$ cat config.mk
export PLATFORM = ihp-sg13g2
export DESIGN_NAME = alu_exec_ctrl_flat
export DESIGN_NICKNAME = d
export VERILOG_FILES = /design/src/rtl/alu_exec_ctrl_if.sv /design/src/rtl/alu_exec_ctrl.sv /design/src/flat_wrapper.sv
export SDC_FILE = /design/constraint.sdc
export NUM_CORES = 1
export LEC_CHECK = 0
export BUFFER_PORTS_ARGS = -buffer_cell sg13g2_buf_2
export CORE_MARGIN = 20
export CORE_UTILIZATION = 44
export CTS_CLUSTER_DIAMETER = 120
export CTS_CLUSTER_SIZE = 8
export DETAILED_ROUTE_END_ITERATION = 7
export PLACE_DENSITY = 0.65
export SLEW_MARGIN = 20
export SYNTH_ARGS = -nofsm -noshare
export SYNTH_HDL_FRONTEND = slang
export SYNTH_SLANG_ARGS = --single-unit
$ cat constraint.sdc
create_clock -name clk -period 3.5 [get_ports clk]
set_input_delay 0.175 -clock clk [delete_from_list [all_inputs] [get_ports clk]]
set_output_delay 0.175 -clock clk [all_outputs]
set_load 0.005 [all_outputs]
$ cat src/rtl/alu_exec_ctrl_if.sv
`default_nettype none
// ============================================================================
// Module   : alu_exec_ctrl_if
// Purpose  : Instruction handshake and ALU operand/result bundle for the
//            execute-stage sequencer. master = sequencer, slave = environment.
// Revision : 1.0
// ============================================================================
interface alu_exec_ctrl_if #(
    parameter int NUM_REGS = 4
);
    localparam int RAW = $clog2(NUM_REGS);
    localparam int IW  = 13 + 3 * RAW;

    logic          instr_valid;
    logic          instr_ready;
    logic [IW-1:0] instr;
    logic [6:0]    alu_op;
    logic [7:0]    r0_data;
    logic [7:0]    r1_data;
    logic [7:0]    alu_o_data;
    logic          alu_b_pcsrc;

    modport master (
        input  instr_valid, instr, alu_o_data, alu_b_pcsrc,
        output instr_ready, alu_op, r0_data, r1_data
    );

    modport slave (
        output instr_valid, instr, alu_o_data, alu_b_pcsrc,
        input  instr_ready, alu_op, r0_data, r1_data
    );
endinterface
`default_nettype wire

$ cat src/rtl/alu_exec_ctrl.sv
`default_nettype none
// ============================================================================
// Module   : alu_exec_ctrl
// Purpose  : Execute-stage sequencer: IDLE -> EXEC -> WB, drives the ALU,
//            writes back or branches. Option macro: ALU_EXEC_R0_ZERO_EN.
// Revision : 1.0
// ============================================================================
module alu_exec_ctrl #(
    parameter int         NUM_REGS = 4,
    parameter logic [7:0] RESET_PC = 8'h00,
    localparam int        RAW      = $clog2(NUM_REGS)
) (
    input  wire logic           clk,
    input  wire logic           rst,
    alu_exec_ctrl_if.master     bus,
    output logic [7:0]          pc,
    output logic                retire,
    output logic                retire_branch,
    input  wire logic [RAW-1:0] dbg_addr,
    output logic [7:0]          dbg_data
);
    typedef enum logic [1:0] {
        ST_IDLE = 2'd0,
        ST_EXEC = 2'd1,
        ST_WB   = 2'd2
    } state_t;

    state_t         state_q, state_d;
    logic [6:0]     alu_op_q, alu_op_d;
    logic [7:0]     r0_data_q, r0_data_d;
    logic [7:0]     r1_data_q, r1_data_d;
    logic [RAW-1:0] rd_q, rd_d;
    logic [5:0]     br_off_q, br_off_d;
    logic [7:0]     res_q, res_d;
    logic           br_q, br_d;
    logic [7:0]     pc_q, pc_d;
    logic [7:0]     regs_q [NUM_REGS];
    logic [7:0]     regs_d [NUM_REGS];

    logic [6:0]     in_op;
    logic [RAW-1:0] in_rd, in_rs0, in_rs1;
    logic [5:0]     in_off;
    logic           wr_en;

    assign {in_op, in_rd, in_rs0, in_rs1, in_off} = bus.instr;

`ifdef ALU_EXEC_R0_ZERO_EN
    // reg[0] resets to zero and is never written, so every read of it is zero
    assign wr_en = (rd_q != '0);
`else
    assign wr_en = 1'b1;
`endif

    always_comb begin
        state_d         = state_q;
        alu_op_d        = alu_op_q;
        r0_data_d       = r0_data_q;
        r1_data_d       = r1_data_q;
        rd_d            = rd_q;
        br_off_d        = br_off_q;
        res_d           = res_q;
        br_d            = br_q;
        pc_d            = pc_q;
        regs_d          = regs_q;
        bus.instr_ready = 1'b0;
        retire          = 1'b0;
        retire_branch   = 1'b0;

        case (state_q)
            ST_IDLE: begin
                bus.instr_ready = 1'b1;
                if (bus.instr_valid) begin
                    alu_op_d  = in_op;
                    r0_data_d = regs_q[in_rs0];
                    r1_data_d = regs_q[in_rs1];
                    rd_d      = in_rd;
                    br_off_d  = in_off;
                    state_d   = ST_EXEC;
                end
            end
            ST_EXEC: begin
                res_d   = bus.alu_o_data;
                br_d    = bus.alu_b_pcsrc;
                state_d = ST_WB;
            end
            ST_WB: begin
                retire        = 1'b1;
                retire_branch = br_q;
                if (br_q) begin
                    pc_d = pc_q + {{2{br_off_q[5]}}, br_off_q};
                end else begin
                    if (wr_en) begin
                        regs_d[rd_q] = res_q;
                    end
                    pc_d = pc_q + 8'd1;
                end
                state_d = ST_IDLE;
            end
            default: state_d = ST_IDLE;
        endcase
    end

    always_ff @(posedge clk or posedge rst) begin
        if (rst) begin
            state_q   <= ST_IDLE;
            alu_op_q  <= '0;
            r0_data_q <= '0;
            r1_data_q <= '0;
            rd_q      <= '0;
            br_off_q  <= '0;
            res_q     <= '0;
            br_q      <= 1'b0;
            pc_q      <= RESET_PC;
            for (int i = 0; i < NUM_REGS; i++) begin
                regs_q[i] <= '0;
            end
        end else begin
            state_q   <= state_d;
            alu_op_q  <= alu_op_d;
            r0_data_q <= r0_data_d;
            r1_data_q <= r1_data_d;
            rd_q      <= rd_d;
            br_off_q  <= br_off_d;
            res_q     <= res_d;
            br_q      <= br_d;
            pc_q      <= pc_d;
            regs_q    <= regs_d;
        end
    end

    assign bus.alu_op  = alu_op_q;
    assign bus.r0_data = r0_data_q;
    assign bus.r1_data = r1_data_q;
    assign pc          = pc_q;
    assign dbg_data    = regs_q[dbg_addr];

endmodule
`default_nettype wire

$ cat src/flat_wrapper.sv
// flat-port wrapper written by rule: the top's interface ports become plain ports
module alu_exec_ctrl_flat 
#(
    parameter int         NUM_REGS = 4,
    parameter logic [7:0] RESET_PC = 8'h00,
    localparam int        RAW      = $clog2(NUM_REGS)
)
  (clk, rst, pc, retire, retire_branch, dbg_addr, dbg_data, bus_instr_valid, bus_instr, bus_alu_o_data, bus_alu_b_pcsrc, bus_instr_ready, bus_alu_op, bus_r0_data, bus_r1_data);
  alu_exec_ctrl_if #(.NUM_REGS(NUM_REGS)) bus_i ();
  input  wire logic clk;
  input  wire logic rst;
  output logic [7:0] pc;
  output logic retire;
  output logic retire_branch;
  input  wire logic [RAW-1:0] dbg_addr;
  output logic [7:0] dbg_data;
  input wire logic [$bits(bus_i.instr_valid)-1:0] bus_instr_valid;
  input wire logic [$bits(bus_i.instr)-1:0] bus_instr;
  input wire logic [$bits(bus_i.alu_o_data)-1:0] bus_alu_o_data;
  input wire logic [$bits(bus_i.alu_b_pcsrc)-1:0] bus_alu_b_pcsrc;
  output wire logic [$bits(bus_i.instr_ready)-1:0] bus_instr_ready;
  output wire logic [$bits(bus_i.alu_op)-1:0] bus_alu_op;
  output wire logic [$bits(bus_i.r0_data)-1:0] bus_r0_data;
  output wire logic [$bits(bus_i.r1_data)-1:0] bus_r1_data;
  assign bus_i.instr_valid = bus_instr_valid;
  assign bus_i.instr = bus_instr;
  assign bus_i.alu_o_data = bus_alu_o_data;
  assign bus_i.alu_b_pcsrc = bus_alu_b_pcsrc;
  assign bus_instr_ready = bus_i.instr_ready;
  assign bus_alu_op = bus_i.alu_op;
  assign bus_r0_data = bus_i.r0_data;
  assign bus_r1_data = bus_i.r1_data;
  alu_exec_ctrl #(.NUM_REGS(NUM_REGS), .RESET_PC(RESET_PC)) u_core (.clk(clk), .rst(rst), .bus(bus_i), .pc(pc), .retire(retire), .retire_branch(retire_branch), .dbg_addr(dbg_addr), .dbg_data(dbg_data));
endmodule
==> flow_metrics.env, run 1 <==
export IMPL_status="complete, but fails checks"
export IMPL_violations="fanout limit"
export IMPL_max_cap_violations=0
export IMPL_place_area_um2=7822
export IMPL_grt_remaining_overflow=0
export IMPL_ys_top_cells_by_area="dfrbpq_1 (56%), mux2_1 (18%), mux4_1 (13%), nand2_1 (1.3%), o21ai_1 (1.3%)"
export IMPL_fin_setup_tns_ns=0
export IMPL_cts_buffers_inserted=17
export IMPL_vias=2438
export IMPL_syn_nets=302
export IMPL_end_kind="register"
export IMPL_clk_pin_slew_ns=0.03
export IMPL_worstPathCellList="buf_1 > and2_1 > a21oi_1 > a221oi_1 > or4_2 > a21oi_1 > xor2_1"
export IMPL_synth_area_um2=7123
export IMPL_place_hpwl_um=9303
export IMPL_critPathMostFrequentCell="a21oi_1"
export IMPL_postCtsSetupRepairBufs=0
export IMPL_max_freq_mhz=682.9
export IMPL_p_leak_nw=492.6
export IMPL_finalCritPeriodShare=0.4184
export IMPL_worstPathMaxFanout=8
export IMPL_sw_frac_of_total=0.2154
export IMPL_ys_seq_area_frac=0.5639
export IMPL_critPathRequiredTime_ns=3.71
export IMPL_grt_pass1_wl_um=19710
export IMPL_layout_drive_gt1_share=0.2513
export IMPL_ios=75
export IMPL_final_nets=407
export IMPL_finalInstanceArea_um2=8388
export IMPL_worstSetupPathType="register to register"
export IMPL_synth_cell_types=29
export IMPL_switching_power_w=0.0007167
export IMPL_drv_fanout=1
export IMPL_synth_area_leader_cell="dfrbpq_1"
export IMPL_cts_tree="done"
export IMPL_htree_num_levels=4
export IMPL_numClockSinks=82
export IMPL_synth_flop_cell="dfrbpq_1"
export IMPL_root_buffer="buf_4"
export IMPL_synth_commonest_cells="dfrbpq_1 (82), mux2_1 (72), mux4_1 (24)"
export IMPL_clock_latency_ns=0.34
export IMPL_port_buffers=74
export IMPL_power_sequential_fraction=0.606
export IMPL_ir_drop_mv=3.638
export IMPL_synth_seq_cells=82
export IMPL_yosysMostFrequentCell="dfrbpq_1"
export IMPL_path_buf_inv=1
export IMPL_antennaDiodeCount=0
export IMPL_fin_skew_ns=0.005353
export IMPL_drtIter0Drc=121
export IMPL_worst_ep_arrival_time_ns=1.67
export IMPL_drtAntennaViolNets=0
export IMPL_finalSetupViolCount=0
export IMPL_rsz0062_at_grt="false"
export IMPL_track_usage=0.06335
export IMPL_slowest_stage="a221oi_1"
export IMPL_hold_depth=2
export IMPL_combPwrFrac=0.212
export IMPL_pwr_share_clk=0.182
export IMPL_startpoint_type="register"
export IMPL_powerDensity_nw_per_um2=396.6
export IMPL_period_needed_ns=1.464
export IMPL_drt_wl_total_um=12820
export IMPL_cp_top_family="compound AO/OA/AOI/OAI gates"
export IMPL_relSlewSlack=0.7532
export IMPL_firstDrtPassIters=4
export IMPL_fp_dieW_um=167.2
export IMPL_core_um2=15330
export IMPL_clk_path_buf_depth=2
export IMPL_die_area_um2=27970
export IMPL_drc=0
export IMPL_fill_cells=798
export IMPL_synth_cells=269
export IMPL_cts_resized=0
export IMPL_cp_num_cells=7
export IMPL_gp_routability_congestion=0.4911
export IMPL_area_growth_pct=17.75
export IMPL_worst_pin_slew_ns=0.6189
export IMPL_grt_max_degree=17
export IMPL_grt_pass1_vias=2684
export IMPL_syn_area_per_cell_um2=26.48
export IMPL_rr_worst_depth=7
export IMPL_yosys_warnings=1
export IMPL_antenna_found_initial=0
export IMPL_rows=32
export IMPL_wire_per_inst_um=33.22
export IMPL_drv_slew=0
export IMPL_slowest_delay_ns=0.34
export IMPL_hold_class="input port to register"
export IMPL_nWellTaps=0
export IMPL_p_int_w=0.002609
export IMPL_initial_core_util=0.4647
export IMPL_hold_viol=0
export IMPL_holdBufCountCts=1
export IMPL_die_height_um=167.2
export IMPL_synth_top_area_frac=0.5639
export IMPL_via_per_inst=6.316
-- layout make-up --
class                           instances  area (um^2)  share of cell area
Clock inverter                         14        76.20            0.009085
Clock buffer                           17        391.9             0.04672
Timing Repair Buffer                   99        907.2              0.1082
Inverter                                5        27.22            0.003245
Multi-Input combinational cell        169         2968              0.3539
Sequential cell                        82         4017              0.4789
-- worst paths after layout --
check / slack [ns] / from / end
setup / recovery: 2.04 / u_core.br_q / u_core.pc[7]
hold / removal: 0.03 / bus_alu_o_data[7] / u_core.res_q[7]
setup reg to reg: 2.04 / u_core.br_q / u_core.pc[7]
hold reg to reg: 0.28 / u_core.pc[7] / u_core.pc[7]
max in group asynchronous: 2.60 / rst / u_core.regs_q[8]
min in group asynchronous: 0.16 / rst / u_core.br_off_q[3]
-- metal layers --
metal / vias up / GRT usage / wire length (um)
Metal3: 13 / 0.1016 / 5738
Metal4: 0 / 0 / 66
Metal1: 1312 / - / -
Metal2: 1113 / 0.1582 / 7017
Metal5: - / 0 / 0
-- metrics by stage --
step                      std cells    util  setup WS, ns  hold slack (ns)  power, W
after CTS                       381  0.5419         2.048          0.01434  0.003355
final                           386  0.5472         2.036          0.03110  0.003327
after global routing            386  0.5472         1.917         0.004718  0.003487
after global placement          349  0.5103         2.123           0.2746  0.002725
after floorplan                 269       -         1.696           0.2635  0.002445
after detailed placement        349  0.5103         2.061           0.2793  0.002739
-- sequential cells by signal, indices dropped and copies added, names as in the netlist --
signal / cells
u_core.br_off_q: 6
u_core.br_q: 1
u_core.bus.alu_op: 7
u_core.bus.r0_data: 8
u_core.bus.r1_data: 8
u_core.pc: 8
u_core.rd_q: 2
u_core.regs_q: 32
u_core.res_q: 8
u_core.state_q: 2
-- power groups by stage --
stage	Combinational, W	Sequential (W)	Clock [W]
after floorplan	0.000479	0.00197	0
after global placement	0.000704	0.00202	0
after detailed placement	0.000709	0.00203	0
after CTS	0.000715	0.00202	0.000619
after global routing	0.000771	0.00206	0.000657
final	0.000705	0.00202	0.000606
-- cells in the final DEF (no fill, tap or decap), drive strengths merged --
cell         Yosys  final
xnor2            5      5
mux2            72     72
dlygate4sd3      0      6
a221oi           2      2
inv              5     19
dfrbpq          82     82
nor2b            2      2
buf             13    110
mux4            24     24
xor2             4      4
a21oi            8      8
nand4            1      1
nor4             1      1
nand2           13     13
a22oi            1      1
or2              3      3
or4              2      2
and3             1      1
nand3            3      3
or3              2      2
nand2b           2      2
o21ai           10     10
nor2             7      7
a21o             2      2
and2             4      4
-- cells by family after synthesis --
kind of cell / share of synthesized area
multiplexers: 0.3118
flip-flops: 0.5639
AND/OR/NAND/NOR: 0.05451
AO/OA/AOI/OAI: 0.03209
buffers and inverters: 0.01936
XOR/XNOR: 0.01834
No activity file was read; power rests on OpenSTA's default activity.
==> run 2: changes to the inputs <==
- PLACE_DENSITY: 0.65 -> 0.68
- clock period: 3.5 -> 1.3 ns (I/O delays scaled with it)
==> run 2 against run 1 <==
  * The flow still finishes with violations (fanout limit)
  * Largest power group unchanged
  * Highest routed layer unchanged
  * Combinational power rose to 2.9 times the previous value
  * Sequential power increased to 2.7 times the previous value
  * Non-clock buffer count is 37 higher
  * Critical path depth is the same
==> flow_metrics.env, run 2 (same netlist as run 1, synthesis figures left out) <==
export IMPL_drtIter0Drc=102
export IMPL_grt_remaining_overflow=0
export IMPL_numClockSinks=82
export IMPL_multi_input_area_um2=2977
export IMPL_drv_slew=0
export IMPL_seq_area_um2=4023
export IMPL_final_nets=444
export IMPL_critPathRequiredTime_ns=1.51
export IMPL_max_cap_violations=0
export IMPL_antenna_found_initial=0
export IMPL_drv_fanout=1
export IMPL_rows=32
export IMPL_place_hpwl_um=9470
export IMPL_worstSetupPathType="register to register"
export IMPL_grt_pass1_vias=2718
export IMPL_vias=2575
export IMPL_gp_routability_congestion=0.5096
export IMPL_most_common_layout_cells="buf_2 (79), dfrbpq_1 (79), mux2_1 (72)"
export IMPL_worst_pin_slew_ns=0.2846
export IMPL_r2r_slack_ns=0.06
export IMPL_place_area_um2=7992
export IMPL_worst_ep_arrival_time_ns=1.45
export IMPL_power_sequential_fraction=0.598
export IMPL_combPwrFrac=0.222
export IMPL_fin_skew_ns=0.003998
export IMPL_hold_class="input port to register"
export IMPL_sw_frac_of_total=0.2153
export IMPL_slowest_delay_ns=0.22
export IMPL_antennaDiodeCount=0
export IMPL_drt_wl_total_um=12980
export IMPL_cts_buffers_inserted=17
export IMPL_track_usage=0.06300
export IMPL_rsz0062_at_grt="false"
export IMPL_clk_path_buf_depth=2
export IMPL_finalCritPeriodShare=0.9542
export IMPL_nWellTaps=0
export IMPL_cp_endpoint="u_core.pc[6]"
export IMPL_die_area_um2=27970
export IMPL_p_leak_nw=471.2
export IMPL_pwr_share_clk=0.180
export IMPL_initial_core_util=0.4647
export IMPL_instances_no_fill=423
export IMPL_p_int_w=0.007114
export IMPL_reg2reg_to="u_core.pc[6]"
export IMPL_finalSetupViolCount=0
export IMPL_top_register="u_core.regs_q"
export IMPL_drtAntennaViolNets=0
export IMPL_fill_cells=753
export IMPL_worstPathMaxFanout=4
export IMPL_hold_viol=0
export IMPL_relSlewSlack=0.8865
export IMPL_firstDrtPassIters=4
export IMPL_via_per_inst=6.087
export IMPL_port_buffers=74
export IMPL_slowest_stage="dfrbpq_1"
export IMPL_cts_tree="done"
export IMPL_layout_drive_gt1_share=0.2671
export IMPL_switching_power_w=0.001952
export IMPL_ir_drop_mv=8.846
export IMPL_core_um2=15330
export IMPL_htree_num_levels=4
export IMPL_startpoint_type="register"
export IMPL_violations="fanout limit"
export IMPL_placed_cells=365
export IMPL_timing_critical_path_from="u_core.br_off_q[0]"
export IMPL_end_kind="register"
export IMPL_ios=75
export IMPL_period_needed_ns=1.241
export IMPL_root_buffer="buf_4"
export IMPL_powerDensity_nw_per_um2=1019
export IMPL_grt_pass1_wl_um=19540
export IMPL_largest_register_ffs=32
export IMPL_wire_per_inst_um=30.68
export IMPL_finalInstanceArea_um2=8900
export IMPL_clock_latency_ns=0.33
export IMPL_max_freq_mhz=806.1
export IMPL_reg2reg_from="u_core.br_off_q[0]"
export IMPL_die_height_um=167.2
export IMPL_status="complete, but fails checks"
export IMPL_fp_dieW_um=167.2
export IMPL_drc=0
export IMPL_power_w=0.009066
export IMPL_clk_pin_slew_ns=0.04
export IMPL_area_growth_pct=24.94
export IMPL_worstPathCellList="nand2_2 > or3_1 > a221oi_1 > buf_1 > or4_1 > a21o_1 > xnor2_1"
export IMPL_min_from="bus_instr[9]"
export IMPL_rr_worst_depth=7
export IMPL_fin_setup_tns_ns=0
export IMPL_grt_max_degree=17
==> run 2: what timing repair did <==
| action | in CTS | in global routing |
|---|---|---|
| setup buffers | 1 | 1 |
| endpoints found under the setup margin | 2 | 3 |
| resized for setup | 0 | 5 |
| endpoints found under the hold margin | 28 | 0 |
| hold buffers | 25 | 0 |
| pin swaps | 0 | 1 |
==> run 2: through the flow <==
step                hold WS [ns]  setup slack [ns]    util
floorplan                 0.1606           0.06820       -
global placement          0.2504           0.05491  0.5214
detailed placement        0.2394         -0.004581  0.5214
CTS                       0.1274           0.03253  0.5792
global route              0.1158          0.002707  0.5806
finish                    0.1332           0.05948  0.5806
==> run 2: power by group through the flow <==
stage / Sequential, W / Combinational [W] / Clock (W)
CTS: 0.00542 / 0.00204 / 0.00166
global route: 0.00553 / 0.00219 / 0.00176
finish: 0.00542 / 0.00201 / 0.00164
floorplan: 0.00528 / 0.00129 / 0
detailed placement: 0.00545 / 0.00198 / 0
global placement: 0.00543 / 0.00197 / 0
==> run 2: worst min path at each step <==
stage | endpoint | slack, ns | cells past startpoint
floorplan | u_core.br_q | 0.16 | 2
global placement | u_core.br_q | 0.25 | 3
detailed placement | u_core.br_q | 0.24 | 3
CTS | u_core.bus.r1_data[4] | 0.13 | 3
global route | u_core.bus.r0_data[7] | 0.12 | 3
finish | u_core.bus.r0_data[7] | 0.13 | 3
==> run 2: layout make-up <==
cell class	instances	share of cell area
sequential	82	0.4520
multi-input combinational	169	0.3346
timing repair buffer	136	0.1576
clock buffer	17	0.04404
clock inverter	14	0.008563
inverter	5	0.003262
==> run 2: critical path: cells and delay by family, from the launching register on <==
kind                   cells  cell delay (ns)
AO/OA/AOI/OAI              2             0.31
XOR/XNOR                   1             0.08
buffers and inverters      1             0.14
flip-flops                 1             0.22
AND/OR/NAND/NOR            3             0.37
==> run 2: layer usage <==
layer,GRT usage,up-vias,wire (um)
Metal1,-,1387,-
Metal2,0.1606,1164,7090
Metal3,0.09855,24,5761
Metal4,0,0,124
Metal5,0,-,0
==> run 3: changes to the inputs <==
- CORE_UTILIZATION: 44 -> 45
- PLACE_DENSITY: 0.68 -> 0.69
==> run 3 against run 2 <==
  * Global-route usage increased by 0.41 points
  * Largest power group unchanged
  * Clock skew increased by 0.0034 ns
  * Maximum frequency increased by 1.0%
  * Hold slack got worse by 0.12 ns
  * First-iteration DRC count increased by 44%
  * The run still ends with fanout limit unresolved
  * Sequential power about the same
  * Design area decreased by 0.22%
  * Clock-buffer cell count unchanged
  * Routed wire length increased by 4.7%
  * Clock power about the same
  * Critical path depth unchanged
  * Combinational power about the same
  * Critical path type unchanged
==> flow_metrics.env, run 3 (same netlist as run 1, synthesis figures left out) <==
export IMPL_vias=2576
export IMPL_grt_pass1_vias=2820
export IMPL_grt_max_degree=17
export IMPL_clk_pin_slew_ns=0.04
export IMPL_wire_per_inst_um=32.44
export IMPL_top_register="u_core.regs_q"
export IMPL_end_kind="register"
export IMPL_startpoint_type="register"
export IMPL_grt_remaining_overflow=0
export IMPL_fin_skew_ns=0.007366
export IMPL_drv_fanout=1
export IMPL_critPathRequiredTime_ns=1.52
export IMPL_finalCritPeriodShare=0.9448
export IMPL_antennaDiodeCount=0
export IMPL_status="complete, but fails checks"
export IMPL_slowest_delay_ns=0.25
export IMPL_relSlewSlack=0.8843
export IMPL_initial_core_util=0.4701
export IMPL_cp_top_family="compound AO/OA/AOI/OAI gates"
export IMPL_clock_latency_ns=0.34
export IMPL_root_buffer="buf_4"
export IMPL_finalSetupViolCount=0
export IMPL_grt_pass1_wl_um=20370
export IMPL_die_area_um2=27490
export IMPL_slowest_stage="or4_2"
export IMPL_nWellTaps=0
export IMPL_fill_cells=774
export IMPL_cts_buffers_inserted=17
export IMPL_via_per_inst=6.148
export IMPL_drtAntennaViolNets=0
export IMPL_p_leak_nw=456.3
export IMPL_worst_ep_arrival_time_ns=1.44
export IMPL_cts_tree="done"
export IMPL_worstPathMaxFanout=7
export IMPL_finalInstanceArea_um2=8880
export IMPL_largest_register_ffs=32
export IMPL_ir_drop_mv=13.48
export IMPL_powerDensity_nw_per_um2=1025
export IMPL_track_usage=0.06713
export IMPL_layout_commonest_cell="buf_2"
export IMPL_worst_pin_slew_ns=0.2902
export IMPL_worstSetupPathType="register to register"
export IMPL_antenna_found_initial=0
export IMPL_ios=75
export IMPL_fin_setup_tns_ns=0
export IMPL_max_cap_violations=0
export IMPL_core_um2=15150
export IMPL_gp_routability_congestion=0.5181
export IMPL_period_needed_ns=1.228
export IMPL_rsz0062_at_grt="false"
export IMPL_hold_viol=0
export IMPL_drt_wl_total_um=13590
export IMPL_hold_class="input port to register"
export IMPL_final_nets=440
export IMPL_layout_drive_gt1_share=0.2792
export IMPL_drc=0
export IMPL_rows=32
export IMPL_drv_slew=0
export IMPL_postCtsSetupRepairBufs=0
export IMPL_worstPathCellList="o21ai_1 > a21o_1 > a221oi_1 > buf_2 > or4_2 > a21oi_1 > xor2_1"
export IMPL_drtIter0Drc=147
export IMPL_firstDrtPassIters=4
export IMPL_path_buf_inv=1
export IMPL_violations="fanout limit"
export IMPL_die_height_um=165.8
export IMPL_port_buffers=74
export IMPL_most_common_layout_cells="buf_2 (85), dfrbpq_1 (80), mux2_1 (72)"
export IMPL_max_freq_mhz=814.2
export IMPL_area_growth_pct=24.66
export IMPL_clk_path_buf_depth=2
export IMPL_fp_dieW_um=165.8
export IMPL_htree_num_levels=4
export IMPL_place_hpwl_um=9699
export IMPL_place_area_um2=7989
export IMPL_numClockSinks=82
[run 3: routing by layer]
metal   vias to the layer above  wire, um  GRT usage
Metal4                        0       153          0
Metal5                        -         0          0
Metal3                       33      6092     0.1068
Metal1                     1383         -          -
Metal2                     1160      7345     0.1689
[run 3: layout make-up]
cell class	count	area, um^2	area share
Clock buffer	17	391.9	0.04414
Clock inverter	14	76.20	0.008582
Inverter	5	29.03	0.003269
Multi-Input combinational cell	169	2976	0.3351
Sequential cell	82	4021	0.4528
Timing Repair Buffer	132	1386	0.1561
[run 3: final timing paths]
kind                                 endpoint                from  cells after the start  slack (ns)
max                              u_core.pc[7]  u_core.br_off_q[1]                      7        0.07
min                         u_core.state_q[0]     bus_instr_valid                      4        0.02
max reg2reg                      u_core.pc[7]  u_core.br_off_q[1]                      7        0.07
min reg2reg                      u_core.pc[7]        u_core.pc[7]                      1        0.27
max in group asynchronous   u_core.regs_q[28]                 rst                      5        0.45
min in group asynchronous  u_core.br_off_q[4]                 rst                      3        0.38
[run 3: where the power goes]
group / internal (W) / switching (W)
clock network: 0.000961 / 0.000689
logic: 0.00133 / 0.000698
registers: 0.00481 / 0.000608
[run 3: what timing repair did]
action | 4_1_cts | 5_1_grt
hold buffers | 25 | 0
setup endpoints to repair | 0 | 4
hold endpoints to repair | 26 | 0
resized for setup | 0 | 6
[run 3: through the flow]
stage	total power, W	utilization	setup WS [ns]	cells	hold slack [ns]
after global routing	0.009512	0.5860	0.007216	419	0.01144
final	0.009101	0.5860	0.07180	419	0.01810
after CTS	0.009152	0.5850	0.02447	419	0.01532
after floorplan	0.006572	-	0.06820	269	0.1606
after global placement	0.007382	0.5272	0.07174	363	0.2364
after detailed placement	0.007440	0.5272	0.04451	363	0.2460
[run 3: worst register-to-register path, stage delays in order, from the launching register on]
cell and delay (ns):
dfrbpq_1 0.23, o21ai_1 0.11, a21o_1 0.12, a221oi_1 0.09
buf_2 0.12, or4_2 0.25, a21oi_1 0.10, xor2_1 0.11
